==> src/rtl/backscatter_sequencer.sv <==
// Packet-window sequencer: synchronizes the carrier-detect trigger and steps
// GUARD -> TONE -> DATA -> HOLDOFF, driving the shift-clock, modulator and RF-gate enables.
module backscatter_sequencer #(
  parameter int GUARD_CYCLES   = 200,
  parameter int TONE_CYCLES    = 1600,
  parameter int DATA_CYCLES    = 7040,
  parameter int HOLDOFF_CYCLES = 4000,
  parameter int CNT_W          = 24
) (
  input  logic       clock,
  input  logic       reset,
  input  logic       trigger_signal,
  input  logic       abort,
  output logic       six_hundred_khz_en,
  output logic       ten_mhz_en,
  output logic       modulator_en,
  output logic       rf_gate_en,
  output logic       busy,
  output logic       done_pulse,
  output logic [7:0] dropped_count
);

  localparam logic [2:0] ST_IDLE    = 3'd0;
  localparam logic [2:0] ST_GUARD   = 3'd1;
  localparam logic [2:0] ST_TONE    = 3'd2;
  localparam logic [2:0] ST_DATA    = 3'd3;
  localparam logic [2:0] ST_HOLDOFF = 3'd4;

  localparam logic [CNT_W-1:0] GUARD_LAST   = CNT_W'(GUARD_CYCLES - 1);
  localparam logic [CNT_W-1:0] TONE_LAST    = CNT_W'(TONE_CYCLES - 1);
  localparam logic [CNT_W-1:0] DATA_LAST    = CNT_W'(DATA_CYCLES - 1);
  localparam logic [CNT_W-1:0] HOLDOFF_LAST = CNT_W'(HOLDOFF_CYCLES - 1);

  logic             sync1_q, sync2_q, sync3_q;
  logic             trig_edge, trig_edge_q;
  logic [2:0]       state_q, state_d;
  logic [CNT_W-1:0] cnt_q, cnt_d;
  logic             last;
  logic             done_d;
  logic [7:0]       dropped_q, dropped_d;
  logic             six_q, ten_q, mod_q, rf_q, busy_q, done_q;

  assign trig_edge = sync2_q & ~sync3_q;

  always_comb begin
    state_d   = state_q;
    done_d    = 1'b0;
    last      = 1'b0;
    dropped_d = dropped_q;

    case (state_q)
      ST_GUARD:   last = (cnt_q == GUARD_LAST);
      ST_TONE:    last = (cnt_q == TONE_LAST);
      ST_DATA:    last = (cnt_q == DATA_LAST);
      ST_HOLDOFF: last = (cnt_q == HOLDOFF_LAST);
      default:    last = 1'b0;
    endcase

    // abort takes priority over a coinciding terminal count
    case (state_q)
      ST_IDLE:    if (trig_edge_q) state_d = ST_GUARD;
      ST_GUARD:   if (abort) state_d = ST_HOLDOFF; else if (last) state_d = ST_TONE;
      ST_TONE:    if (abort) state_d = ST_HOLDOFF; else if (last) state_d = ST_DATA;
      ST_DATA: begin
        if (abort) begin
          state_d = ST_HOLDOFF;
        end else if (last) begin
          state_d = ST_HOLDOFF;
          done_d  = 1'b1;
        end
      end
      ST_HOLDOFF: if (last) state_d = ST_IDLE;
      default:    state_d = ST_IDLE;
    endcase

    cnt_d = (state_d != state_q || state_q == ST_IDLE) ? '0 : cnt_q + 1'b1;

    if (trig_edge_q && state_q != ST_IDLE && dropped_q != 8'hFF)
      dropped_d = dropped_q + 8'd1;
  end

  // edge is registered once more so FSM and outputs both see the trigger 3 cycles late
  always_ff @(posedge clock) begin
    if (reset) begin
      sync1_q     <= 1'b0;
      sync2_q     <= 1'b0;
      sync3_q     <= 1'b0;
      trig_edge_q <= 1'b0;
      state_q     <= ST_IDLE;
      cnt_q       <= '0;
      dropped_q   <= '0;
      six_q       <= 1'b0;
      ten_q       <= 1'b0;
      mod_q       <= 1'b0;
      rf_q        <= 1'b0;
      busy_q      <= 1'b0;
      done_q      <= 1'b0;
    end else begin
      sync1_q     <= trigger_signal;
      sync2_q     <= sync1_q;
      sync3_q     <= sync2_q;
      trig_edge_q <= trig_edge;
      state_q     <= state_d;
      cnt_q       <= cnt_d;
      dropped_q   <= dropped_d;
      six_q       <= (state_d == ST_TONE) || (state_d == ST_DATA);
      ten_q       <= (state_d == ST_TONE);
      mod_q       <= (state_d == ST_DATA);
      rf_q        <= (state_d == ST_TONE) || (state_d == ST_DATA);
      busy_q      <= (state_d != ST_IDLE);
      done_q      <= done_d;
    end
  end

  assign six_hundred_khz_en = six_q;
  assign ten_mhz_en         = ten_q;
  assign modulator_en       = mod_q;
  assign rf_gate_en         = rf_q;
  assign busy               = busy_q;
  assign done_pulse         = done_q;
  assign dropped_count      = dropped_q;

endmodule

==> config.mk <==
export PLATFORM = ihp-sg13g2
export DESIGN_NAME = backscatter_sequencer
export DESIGN_NICKNAME = d
export VERILOG_FILES = /design/src/rtl/backscatter_sequencer.sv
export SDC_FILE = /design/constraint.sdc
export NUM_CORES = 1
export LEC_CHECK = 0
export BUFFER_PORTS_ARGS = -buffer_cell sg13g2_buf_2
export CAP_MARGIN = 20
export CORE_AREA = 18 18 201 113
export DETAILED_ROUTE_END_ITERATION = 6
export DIE_AREA = 0 0 219 131
export PLACE_DENSITY = 0.51
export RECOVER_POWER = 25
export SYNTH_ARGS = -nofsm -noshare
export SYNTH_HDL_FRONTEND = slang
export SYNTH_SLANG_ARGS = --single-unit
==> constraint.sdc <==
create_clock -name clock -period 1.3 [get_ports clock]
set_clock_uncertainty 0.1 [all_clocks]
set_input_delay 0.26 -clock clock [delete_from_list [all_inputs] [get_ports clock]]
set_output_delay 0.26 -clock clock [all_outputs]
set_load 0.02 [all_outputs]
# Word level (Yosys, flattened, before mapping)
# Cells that the tools add are included.
# word_totals
mem_bits_rw	0
rom_bits	0
wordCells	49
n_memories	0
latch_bits	0
ff_bits	44
out_inout_bits	14
inputBits	4
# classes
mul	0
n_reduce_logical	9
n_addsub	2
shifts	0
div_mod_pow	0
eq_ne	12
bitwise	3
n_mux	11
order_cmp	0
# op_table
cell	count
$add 24x1->24 const B	1
$eq 24x11->1 const B	1
$eq 24x12->1 const B	1
$eq 24x13->1 const B	1
$eq 24x8->1 const B	1
$mux 3	8
$pmux 3 s5	1
$eq 3x2->1 const B	4
$add 8x1->8 const B	1
$ne 8x8->1 const B	1
$reduce_bool 3->1	2
$pmux 1 s4	1
$eq 3x1->1 const B	1
$eq 3x3->1 const B	1
$logic_not 3->1	1
$ne 3x3->1	1
$reduce_or 3->1	1
$logic_and 1x1->1	2
$logic_or 1x1->1	2
$not 1->1	2
$reduce_or 2->1	1
$and 1x1->1	1
$mux 1	1

# Longest topological paths before layout
# Gate-level depths: netlist (run 1).
# depth
depth_word	8
mapped_depth	10
ltp_nobuf	6

# Worst setup path after synthesis (run 1)
# OpenSTA, ideal clock, no wires.
# synth_timing
path_type	reg-to-reg
from	reg state_q[1]
to	reg cnt_q[8]
path_stages_with_launch	10
t_arrival_ns	1.257
synth_period_minus_slack_ns	1.477
path_slack_ns	-0.177
required_time_ns	1.080
setup_ns	0.120
path_buffers	3
path_cell_list	dfrbpq_1 nor2b_2 nand4_1 a21oi_1 nand3_1 buf_2 o21ai_1 buf_2 buf_4 nor2_1
# synth_between
elab_chain_len	8
elab_cells_between_ends	18
classes_between	5 x eq/ne; 10 x mux; 3 x reduce/logical
# synth_lines
item	line	rtl
start, declared	36	logic [2:0] state_q, state_d;
start signal, assigned	103	state_q <= state_d;
$eq 3x3->1 (tied with other cells)	51, 60	
$pmux 1 s4	51	case (state_q)
$mux 3 (on tied branches)	67, 62, 63	
$mux 3 (on tied branches)	65, 62, 63	
$pmux 3 s5	60	case (state_q)
$ne 3x3->1	76	cnt_d = (state_d != state_q || state_q == ST_IDLE) ? '0 : cnt_q + 1'b1;
$logic_or 1x1->1 (*)	76	
$reduce_or 2->1 (no source line) (*)	-	
end signal, assigned	104	cnt_q <= cnt_d;
end, declared	37	logic [CNT_W-1:0] cnt_q, cnt_d;
# Every way passes the cells marked *; elsewhere a longest branch is shown, timed or not.
# A chain may end at the register's enable or synchronous reset.

# Final worst setup path (run 1)
# layout_timing
from	reg state_q[1]
to	reg cnt_q[4]
# The elaborated chain is that of the path after synthesis.

==> results of run 1 <==
[metal layers]
layer | share of wire, % | vias to the layer above | global-route usage [%] | wire (um)
Metal1 | - | 1067 | - | -
Metal2 | 57 | 810 | 8.928 | 3982
Metal3 | 40 | 30 | 5.324 | 2764
Metal4 | 2.7 | 0 | 0 | 187
Metal5 | 0 | - | 0 | 0
[logic make-up after synthesis]
kind of cell	count (synthesis)	synth area share, %
muxes	6	2.646
buffers and inverters	19	4.057
xor gates and xnor gates	29	10.23
AOI/OAI and AO/OA	19	4.495
other	1	0.1764
and+or+nand+nor	124	27.21
DFF	43	51.19
[where the power goes]
group          internal (mW)  switching, mW
registers               1.80        0.00226
logic                 0.0218         0.0384
clock network          0.520          0.352
[worst max-delay path by stage]
stage                               start                     to  cells past startpoint
finish              state_q[1]$_SDFF_PP0_    cnt_q[4]$_SDFF_PP0_                      8
global route         cnt_q[23]$_SDFF_PP0_        busy$_SDFF_PP0_                      7
CTS                   cnt_q[0]$_SDFF_PP0_    cnt_q[4]$_SDFF_PP0_                      8
detailed placement   cnt_q[15]$_SDFF_PP0_    cnt_q[1]$_SDFF_PP0_                      8
global placement     cnt_q[15]$_SDFF_PP0_  state_q[1]$_SDFF_PP0_                      7
floorplan           state_q[1]$_SDFF_PP0_    cnt_q[8]$_SDFF_PP0_                      9
[layout by cell type (no fill, tap or decap), types with 2 or more instances in the layout]
cell type and count:
xnor2_1 12, nor2_2 14, nor2b_1 9, and2_1 7, o21ai_1 5, dfrbpq_1 38
buf_8 13, nor2_1 27, nor3_2 3, nor4_2 2, inv_1 13, and3_1 5
buf_2 25, nand3_1 9, nand4_1 13, buf_4 2, a22oi_1 3, xor2_1 17
a21oi_1 8, nand2_1 14, a21o_1 2, or4_1 2, nor3_1 8, mux2_1 5
nand2b_1 4, buf_1 58, dfrbpq_2 5, nand2_2 2, tiehi 43
[what timing repair did]
action | in CTS | in global routing
setup buffers | 6 | 5
endpoints found under the setup margin | 34 | 34
hold buffers | 0 | 0
gates resized for setup | 17 | 11
pin swaps | 13 | 10
[cell type report]
type | instances | area share [%]
timing repair buffer | 89 | 14.27
clock buffer | 9 | 3.927
multi-input combinational | 178 | 35.58
clock inverter | 5 | 0.5035
sequential | 43 | 39.14
inverter | 8 | 0.8056
tie | 43 | 5.774
[registers in the layout (all words and copies together), names as in the netlist]
register and cells:
cnt_q 24, dropped_count 8, state_q 3, busy 1, done_pulse 1, modulator_en 1
sync1_q 1, sync2_q 1, sync3_q 1, ten_mhz_en 1, trig_edge_q 1
[worst reg2reg max path: stages (launching register included)]
cell      delay (ns)
dfrbpq_2        0.19
nor2b_2         0.17
a22oi_1         0.13
mux2_1          0.18
nand2_2         0.09
o21ai_1         0.12
buf_4           0.14
buf_8           0.09
nor2_1          0.04
[stage by stage]
| stage | hold slack (ns) | util (%) | worst slack (ns) |
|---|---|---|---|
| 2_1_floorplan | 0.1144 | - | -0.05959 |
| 3_3_place_gp | 0.1185 | 30.04 | -0.1165 |
| 3_5_place_dp | 0.1225 | 30.04 | -0.1568 |
| 4_1_cts | 0.1267 | 32.28 | -0.1223 |
| 5_1_grt | 0.1166 | 32.66 | -0.1874 |
| 6_report | 0.1291 | 32.66 | -0.07989 |
==> out/summary.txt, run 1 <==
Worst setup EP type -> register
Required @ worst endpoint -> 1.25 ns
Row cnt -> 24
CTS sink count -> 43
Routed vias/inst -> 5.085
DIE WIDTH -> 219 um
Quantity of I/O buffers inserted on ports -> 17
Area growth syn-to-layout -> 31.35%
Pin count of the biggest net entering global routing -> 9
CP max stage delay -> 0.19 ns
GRT overflow -> 0
Critical R2R Launch -> state_q[1]$_SDFF_PP0_
Worst Min Path Start -> sync3_q$_SDFF_PP0_
CTS max path bufs -> 2
Final std cells w/o fill -> 375
R2R depth -> 8
RSZ-0062 raised after global routing -> yes
Tcrit/Tclk final -> 106.1%
Ranking of synthesized cells by area -> dfrbpq_1 51%, nor2_1 6.5%, xor2_1 6.0%
Drt initial violations -> 67
Final setup viols -> 30
Cell family with the largest share of critical-path delay -> simple AND/OR/NAND/NOR gates
Worst skew pair latency -> 0.17 ns
DIE HEIGHT -> 131 um
Via count -> 1907
Synth warnings -> 1
CP arrival -> 1.33 ns
Crit path max fanout -> 8
Clk slew on worst S/H paths -> 0.03 ns
Setup_tns -> -1.812 ns
Post-synthesis sequential area ratio -> 51.19%
Hold Path Sink -> trig_edge_q$_SDFF_PP0_
GPL Wtd Cong -> 0.4355
Fillers -> 1109
Yosys cell types -> 31
Worst slew pin tran -> 0.2144 ns
Max-Slew Margin vs Limit -> 91.45%
Vias in the first global route -> 1983
Area after DPL -> 4971 um2
PnR worst setup slack -> -0.07989 ns
Hold crit path type -> register to register
Leak pwr -> 714.5 nW
Overall Power -> 2.736 mW
Core area -> 16550 um2
CTS Root Cell -> buf_8
H-tree levels -> 3
Fraction of layout cells with a size suffix above 1 -> 18.93%
# diodes -> 0
Power per Cell Area -> 506.2 nW/um2
CP Buf/Inv Count -> 2
Syn_area_per_cell -> 17.07 um2
Crit path kind -> register to register
Post-layout min period -> 1.380 ns
Drt pass-1 iters -> 4
Max-fanout violation count -> 0
Status -> finished with violations
Initial antenna violation count -> 0
Max_cap viols -> 0
Detailed Place HPWL -> 5317 um
Synth Instances -> 241
Global-route usage over all layers -> 3.460%
Hold depth -> 1
Cell Chain, Critical Path -> nor2b_2 > a22oi_1 > mux2_1 > nand2_2 > o21ai_1 > buf_4 > buf_8 > nor2_1
Total wire length -> 6935 um
Commonest cells post-synth -> 43 x dfrbpq_1, 37 x nor2_1, 17 x xor2_1
Routed len/inst -> 18.49 um
Crit-path slowest cell -> dfrbpq_2
Final hold violations -> 0
Startpoint Class -> register
Routed Antenna Nets -> 0
Synth Cell Area -> 4115 um2
I/O Pins -> 18
Final #Nets -> 376
DRC Markers -> 0
Reg2reg setup slack -> -0.08 ns
First-pass GRT wire length -> 11560 um
Area leader, netlist -> dfrbpq_1
Main flop type after synthesis -> dfrbpq_1
Yosys reg bits -> 43
Die area -> 28690 um2
Synth top area share -> 51.19%
Placed insts -> 351
Most frequent cell after synthesis -> dfrbpq_1
Finished Cell Area -> 5405 um2
Violated checks -> negative setup slack
FMAX -> 0.7247 GHz
Critical R2R Capture -> cnt_q[4]$_SDFF_PP0_
Initial core utilization -> 24.87%
Tap cell count -> 0
FF/Latch Area -> 2116 um2
TritonCTS buffer count -> 9
Slew Viols, Final -> 0
CTS tree -> done
Area of the multi-input gates -> 1923 um2
VDD IR max -> 4.929 mV
Note: power is estimated with default switching activity, not from simulation.
==> inputs of run 2 (changes only) <==
--- a/config.mk
+++ b/config.mk
@@ -12,6 +12,7 @@
 export DIE_AREA = 0 0 219 131
 export PLACE_DENSITY = 0.51
 export RECOVER_POWER = 25
+export SETUP_SLACK_MARGIN = 0.15
 export SYNTH_ARGS = -nofsm -noshare
 export SYNTH_HDL_FRONTEND = slang
 export SYNTH_SLANG_ARGS = --single-unit
==> out/summary.txt, run 2 (synthesis gave the netlist of run 1 again) <==
Overall Power -> 2.760 mW (was 2.736 mW)
Max reg flops -> 24 (unchanged)
CP max stage delay -> 0.20 ns (was 0.19 ns)
Routed len/inst -> 17.98 um (was 18.49 um)
Detailed Place HPWL -> 5158 um (was 5317 um)
Via count -> 1905 (was 1907)
Routed vias/inst -> 4.974 (was 5.085)
CTS tree -> done (unchanged)
Gate power share -> 2.3% (was 2.2%)
Area after DPL -> 4997 um2 (was 4971 um2)
Die area -> 28690 um2 (unchanged)
GRT overflow -> 0 (unchanged)
First-pass GRT wire length -> 11550 um (was 11560 um)
Setup_tns -> -1.540 ns (was -1.812 ns)
CTS sink count -> 43 (unchanged)
CTS max path bufs -> 2 (unchanged)
Sw frac -> 14.43% (was 14.36%)
DRC Markers -> 0 (unchanged)
Net Sw Power -> 0.3983 mW (was 0.3928 mW)
Hold crit path type -> register to register (unchanged)
Clock power frac -> 32.4% (was 31.9%)
Drt pass-1 iters -> 4 (unchanged)
PnR worst setup slack -> -0.07304 ns (was -0.07989 ns)
RSZ-0062 raised after global routing -> yes (unchanged)
Placed insts -> 353 (was 351)
GPL Wtd Cong -> 0.4360 (was 0.4355)
Pre-CTS setup slack -> -0.1264 ns (was -0.1568 ns)
Cell Chain, Critical Path -> nor2b_2 > buf_2 > a21oi_2 > mux2_1 > nand2_2 > o21ai_1 > buf_2 > buf_8 > nor2_2 (was nor2b_2 > a22oi_1 > mux2_1 > nand2_2 > o21ai_1 > buf_4 > buf_8 > nor2_1)
Max-Slew Margin vs Limit -> 91.08% (was 91.45%)
R2R depth -> 9 (was 8)
Violated checks -> negative setup slack (unchanged)
Quantity of I/O buffers inserted on ports -> 17 (unchanged)
P_int -> 2.361 mW (was 2.342 mW)
Finished Cell Area -> 5545 um2 (was 5405 um2)
I/O Pins -> 18 (unchanged)
FF/Latch Area -> 2112 um2 (was 2116 um2)
DIE HEIGHT -> 131 um (unchanged)
Core area -> 16550 um2 (unchanged)
Pin count of the biggest net entering global routing -> 9 (unchanged)
Startpoint Class -> register (unchanged)
Max-fanout violation count -> 0 (unchanged)
Fraction of layout cells with a size suffix above 1 -> 20.10% (was 18.93%)
Routed Antenna Nets -> 0 (unchanged)
TritonCTS buffer count -> 9 (unchanged)
Clk slew on worst S/H paths -> 0.03 ns (about the same)
Seq pwr share -> 65.3% (was 65.9%)
CP arrival -> 1.33 ns (about the same)
Initial antenna violation count -> 0 (unchanged)
Status -> finished with violations (unchanged)
Worst slew pin tran -> 0.2237 ns (was 0.2144 ns)
Total wire length -> 6885 um (was 6935 um)
Worst skew pair latency -> 0.17 ns (about the same)
Final #Nets -> 382 (was 376)
Global-route usage over all layers -> 3.443% (was 3.460%)
Slew Viols, Final -> 0 (unchanged)
Tcrit/Tclk final -> 105.6% (was 106.1%)
H-tree levels -> 3 (unchanged)
Area growth syn-to-layout -> 34.74% (was 31.35%)
Final std cells w/o fill -> 383 (was 375)
Fillers -> 1096 (was 1109)
Tap cell count -> 0 (unchanged)
Crit path max fanout -> 8 (unchanged)
Cell mode on critical path -> buf_2
FMAX -> 0.7283 GHz (was 0.7247 GHz)
Post-layout min period -> 1.373 ns (was 1.380 ns)
Row cnt -> 24 (unchanged)
Most frequent cells in the layout -> 64 x buf_1, 43 x tiehi, 40 x dfrbpq_1 (was 58 x buf_1, 43 x tiehi, 38 x dfrbpq_1)
Hold_ws -> 0.1222 ns (was 0.1291 ns)
Hold depth -> 1 (unchanged)
Vias in the first global route -> 2041 (was 1983)
CTS Root Cell -> buf_8 (unchanged)
Area of the multi-input gates -> 1961 um2 (was 1923 um2)
Final setup viols -> 34 (was 30)
Final hold violations -> 0 (unchanged)
Commonest non-fill, non-tap cell in the layout -> buf_1 (unchanged)
Worst setup EP type -> register (unchanged)
Drt initial violations -> 89 (was 67)
VDD IR max -> 5.985 mV (was 4.929 mV)
Final Core Density -> 33.51% (was 32.66%)
DIE WIDTH -> 219 um (unchanged)
Crit-path slowest cell -> dfrbpq_2 (unchanged)
Crit path kind -> register to register (unchanged)
Max_cap viols -> 0 (unchanged)
Initial core utilization -> 24.87% (unchanged)
Largest Register -> cnt_q (unchanged)
# diodes -> 0 (unchanged)
Leak pwr -> 708.9 nW (was 714.5 nW)
Required @ worst endpoint -> 1.25 ns (about the same)
Power per Cell Area -> 497.8 nW/um2 (was 506.2 nW/um2)
[run 2: what timing repair did]
item / in CTS / in global routing
gates resized for setup: 31 / 3
pin swaps: 27 / 14
hold buffers: 0 / 0
endpoints found under the setup margin: 39 / 39
setup buffers: 9 / 5
[run 2: area by class of cell]
cell class | instances | share of cell area (%)
Clock buffer | 11 | 4.090
Clock inverter | 5 | 0.4908
Inverter | 8 | 0.7853
Multi-Input combinational cell | 178 | 35.37
Sequential cell | 43 | 38.09
Tie cell | 43 | 5.628
Timing Repair Buffer | 95 | 15.54
[run 2: power groups by stage]
stage	logic, mW	registers [mW]	clock network [mW]
after global routing	0.0704	1.80	0.989
after floorplan	0.0372	1.82	0
after CTS	0.0604	1.80	0.929
final	0.0624	1.80	0.896
after detailed placement	0.0550	1.82	0
after global placement	0.0542	1.82	0
[run 2: path summary, 6_finish.rpt]
check / slack, ns / to / start
worst min-delay path: 0.12 / trig_edge_q$_SDFF_PP0_ / sync3_q$_SDFF_PP0_
worst max-delay path: -0.07 / cnt_q[20]$_SDFF_PP0_ / state_q[1]$_SDFF_PP0_
worst max register to register: -0.07 / cnt_q[20]$_SDFF_PP0_ / state_q[1]$_SDFF_PP0_
worst min register to register: 0.12 / trig_edge_q$_SDFF_PP0_ / sync3_q$_SDFF_PP0_
[run 2: critical path: cells and delay by family (launching register included)]
kind | cells | cell delay (ns)
buffers and inverters | 3 | 0.37
multiplexers | 1 | 0.16
AO/OA/AOI/OAI | 2 | 0.16
flip-flops | 1 | 0.20
AND/OR/NAND/NOR | 3 | 0.27
[run 2: metal layers]
layer / part of all wire, % / vias to the layer above / track usage (%) / routed length, um
Metal1: - / 1081 / - / -
Metal2: 59 / 810 / 8.928 / 4047
Metal3: 40 / 14 / 5.264 / 2771
Metal4: 0.94 / 0 / 0 / 65
Metal5: 0 / - / 0 / 0
==> inputs of run 3 (changes only) <==
--- a/config.mk
+++ b/config.mk
@@ -10,7 +10,7 @@
 export CORE_AREA = 18 18 201 113
 export DETAILED_ROUTE_END_ITERATION = 6
 export DIE_AREA = 0 0 219 131
-export PLACE_DENSITY = 0.51
+export PLACE_DENSITY = 0.5
 export RECOVER_POWER = 25
 export SETUP_SLACK_MARGIN = 0.15
 export SYNTH_ARGS = -nofsm -noshare
==> constraint.sdc (replaced) <==
create_clock -name clock -period 1.61 [get_ports clock]
set_clock_uncertainty 0.1 [all_clocks]
set_input_delay 0.322 -clock clock [delete_from_list [all_inputs] [get_ports clock]]
set_output_delay 0.322 -clock clock [all_outputs]
set_load 0.02 [all_outputs]
==> out/summary.txt, run 3 (synthesis gave the netlist of run 1 again) <==
Critical R2R Launch -> cnt_q[10]$_SDFF_PP0_ (was state_q[1]$_SDFF_PP0_)
Post-layout min period -> 1.414 ns (was 1.373 ns)
Startpoint Class -> register (unchanged)
Leak pwr -> 734.4 nW (was 708.9 nW)
DIE WIDTH -> 219 um (unchanged)
CTS Hold Buffers Added -> 0 (unchanged)
Max reg flops -> 24 (unchanged)
RSZ-0062 raised after global routing -> yes (unchanged)
Routed len/inst -> 19.99 um (was 17.98 um)
CTS max path bufs -> 2 (unchanged)
Clk slew on worst S/H paths -> 0.03 ns (about the same)
Critical path depth in cells -> 7 (was 9)
CP arrival -> 1.37 ns (was 1.33 ns)
# diodes -> 0 (unchanged)
FMAX -> 0.7072 GHz (was 0.7283 GHz)
Status -> finished, final reports clean (was finished with violations)
Commonest non-fill, non-tap cell in the layout -> tiehi (was buf_1)
GRT overflow -> 0 (unchanged)
Initial antenna violation count -> 0 (unchanged)
Final std cells w/o fill -> 331 (was 383)
Initial core utilization -> 24.87% (unchanged)
Worst slew pin tran -> 0.1928 ns (was 0.2237 ns)
Quantity of I/O buffers inserted on ports -> 17 (unchanged)
Power per Cell Area -> 439.5 nW/um2 (was 497.8 nW/um2)
Routed vias/inst -> 5.372 (was 4.974)
Worst skew pair latency -> 0.17 ns (about the same)
Max-fanout violation count -> 0 (unchanged)
CTS Root Cell -> buf_8 (unchanged)
Final #Nets -> 332 (was 382)
Area after DPL -> 4589 um2 (was 4997 um2)
Crit path max fanout -> 7 (was 8)
Overall Power -> 2.203 mW (was 2.760 mW)
Largest Register -> cnt_q (unchanged)
Crit path capture -> cnt_q[20]$_SDFF_PP0_ (unchanged)
Tap cell count -> 0 (unchanged)
Cell Chain, Critical Path -> and4_1 > nand4_1 > nor3_2 > buf_8 > nand4_1 > xor2_1 > nor2_2 (was nor2b_2 > buf_2 > a21oi_2 > mux2_1 > nand2_2 > o21ai_1 > buf_2 > buf_8 > nor2_2)
H-tree levels -> 3 (unchanged)
Pin count of the biggest net entering global routing -> 9 (unchanged)
Die area -> 28690 um2 (unchanged)
Core area -> 16550 um2 (unchanged)
Final setup viols -> 0 (was 34)
Drt pass-1 iters -> 4 (unchanged)
Max_cap viols -> 0 (unchanged)
Gate power share -> 1.9% (was 2.3%)
Clock power frac -> 32.0% (was 32.4%)
CTS sink count -> 43 (unchanged)
GPL Wtd Cong -> 0.4483 (was 0.4360)
CP max stage delay -> 0.24 ns (was 0.20 ns)
Required @ worst endpoint -> 1.56 ns (was 1.25 ns)
Crit path kind -> register to register (unchanged)
Pre-CTS setup slack -> 0.08935 ns (was -0.1264 ns)
Final hold violations -> 0 (unchanged)
Drt initial violations -> 66 (was 89)
Fraction of layout cells with a size suffix above 1 -> 14.20% (was 20.10%)
Detailed Place HPWL -> 4817 um (was 5158 um)
R2R depth -> 7 (was 9)
Slew Viols, Final -> 0 (unchanged)
Via count -> 1778 (was 1905)
I/O Pins -> 18 (unchanged)
Net Sw Power -> 0.3155 mW (was 0.3983 mW)
DRC Markers -> 0 (unchanged)
Fillers -> 1128 (was 1096)
Most frequent cells in the layout -> 43 x tiehi, 40 x dfrbpq_1, 32 x nor2_1 (was 64 x buf_1, 43 x tiehi, 40 x dfrbpq_1)
PnR worst setup slack -> 0.1960 ns (was -0.07304 ns)
CP Buf/Inv Count -> 1 (was 3)
Vias in the first global route -> 1812 (was 2041)
Total wire length -> 6616 um (was 6885 um)
DIE HEIGHT -> 131 um (unchanged)
VDD IR max -> 5.686 mV (was 5.985 mV)
Routed Antenna Nets -> 0 (unchanged)
Area growth syn-to-layout -> 21.83% (was 34.74%)
TritonCTS buffer count -> 9 (unchanged)
Placed insts -> 303 (was 353)
Finished Cell Area -> 5013 um2 (was 5545 um2)
Crit-path slowest cell -> dfrbpq_1 (was dfrbpq_2)
Seq pwr share -> 66.1% (was 65.3%)
P_int -> 1.887 mW (was 2.361 mW)
Cell mode on critical path -> nand4_1 (was buf_2)
Row cnt -> 24 (unchanged)
Global-route usage over all layers -> 3.203% (was 3.443%)
Hold crit path type -> register to register (unchanged)
Worst setup EP type -> register (unchanged)
Reg2reg setup slack -> 0.20 ns (was -0.07 ns)
Max-Slew Margin vs Limit -> 92.31% (was 91.08%)
Critical R2R Capture -> cnt_q[20]$_SDFF_PP0_ (unchanged)
Crit path launch -> cnt_q[10]$_SDFF_PP0_ (was state_q[1]$_SDFF_PP0_)
Tcrit/Tclk final -> 87.82% (was 105.6%)
Cell family with the largest share of critical-path delay -> simple AND/OR/NAND/NOR gates (was buffers and inverters)
Setup_tns -> 0 ns (was -1.540 ns)
CTS tree -> done (unchanged)
Sw frac -> 14.32% (was 14.43%)
First-pass GRT wire length -> 10560 um (was 11550 um)
-- run 3: power by group through the flow --
stage / clock network, mW / logic [mW] / registers [mW]
2_1_floorplan: 0 / 0.0295 / 1.47
3_3_place_gp: 0 / 0.0387 / 1.47
3_5_place_dp: 0 / 0.0385 / 1.47
4_1_cts: 0.737 / 0.0389 / 1.45
5_1_grt: 0.781 / 0.0470 / 1.45
6_report: 0.706 / 0.0417 / 1.46
-- run 3: worst min-delay path by stage --
stage                             from                     end  slack (ns)  cells past startpoint
finish              sync3_q$_SDFF_PP0_  trig_edge_q$_SDFF_PP0_        0.13                      1
global route        sync3_q$_SDFF_PP0_  trig_edge_q$_SDFF_PP0_        0.15                      1
CTS                 sync3_q$_SDFF_PP0_  trig_edge_q$_SDFF_PP0_        0.13                      1
detailed placement  sync3_q$_SDFF_PP0_  trig_edge_q$_SDFF_PP0_        0.12                      1
global placement    sync3_q$_SDFF_PP0_  trig_edge_q$_SDFF_PP0_        0.12                      1
floorplan           sync3_q$_SDFF_PP0_  trig_edge_q$_SDFF_PP0_        0.11                      1
-- run 3: area by class of cell --
class	count	area [um2]	share of cell area (%)
clock buffer	9	212.3	4.235
tie	43	312.1	6.225
clock inverter	5	27.22	0.5429
sequential	43	2112	42.13
multi-input combinational	178	1885	37.60
inverter	8	43.55	0.8686
timing repair buffer	45	420.9	8.397
-- run 3: what timing repair did --
item | in CTS | in global routing
pin swaps | 3 | 13
endpoints found under the setup margin | 24 | 34
gates resized for setup | 5 | 17
setup buffers | 3 | 11
-- run 3: through the flow --
| step | hold WS, ns | utilization, % |
|---|---|---|
| detailed placement | 0.1244 | 27.73 |
| finish | 0.1286 | 30.30 |
| CTS | 0.1324 | 29.53 |
| floorplan | 0.1144 | - |
| global route | 0.1512 | 30.30 |
| global placement | 0.1191 | 27.73 |
-- run 3: layer usage --
layer   part of all wire (%)  track usage, %  up-vias  wire length, um
Metal1                     -               -      981                -
Metal2                    57           8.111      782             3800
Metal3                    41           5.050       15             2732
Metal4                   1.3               0        0               83
Metal5                     0               0        -                0
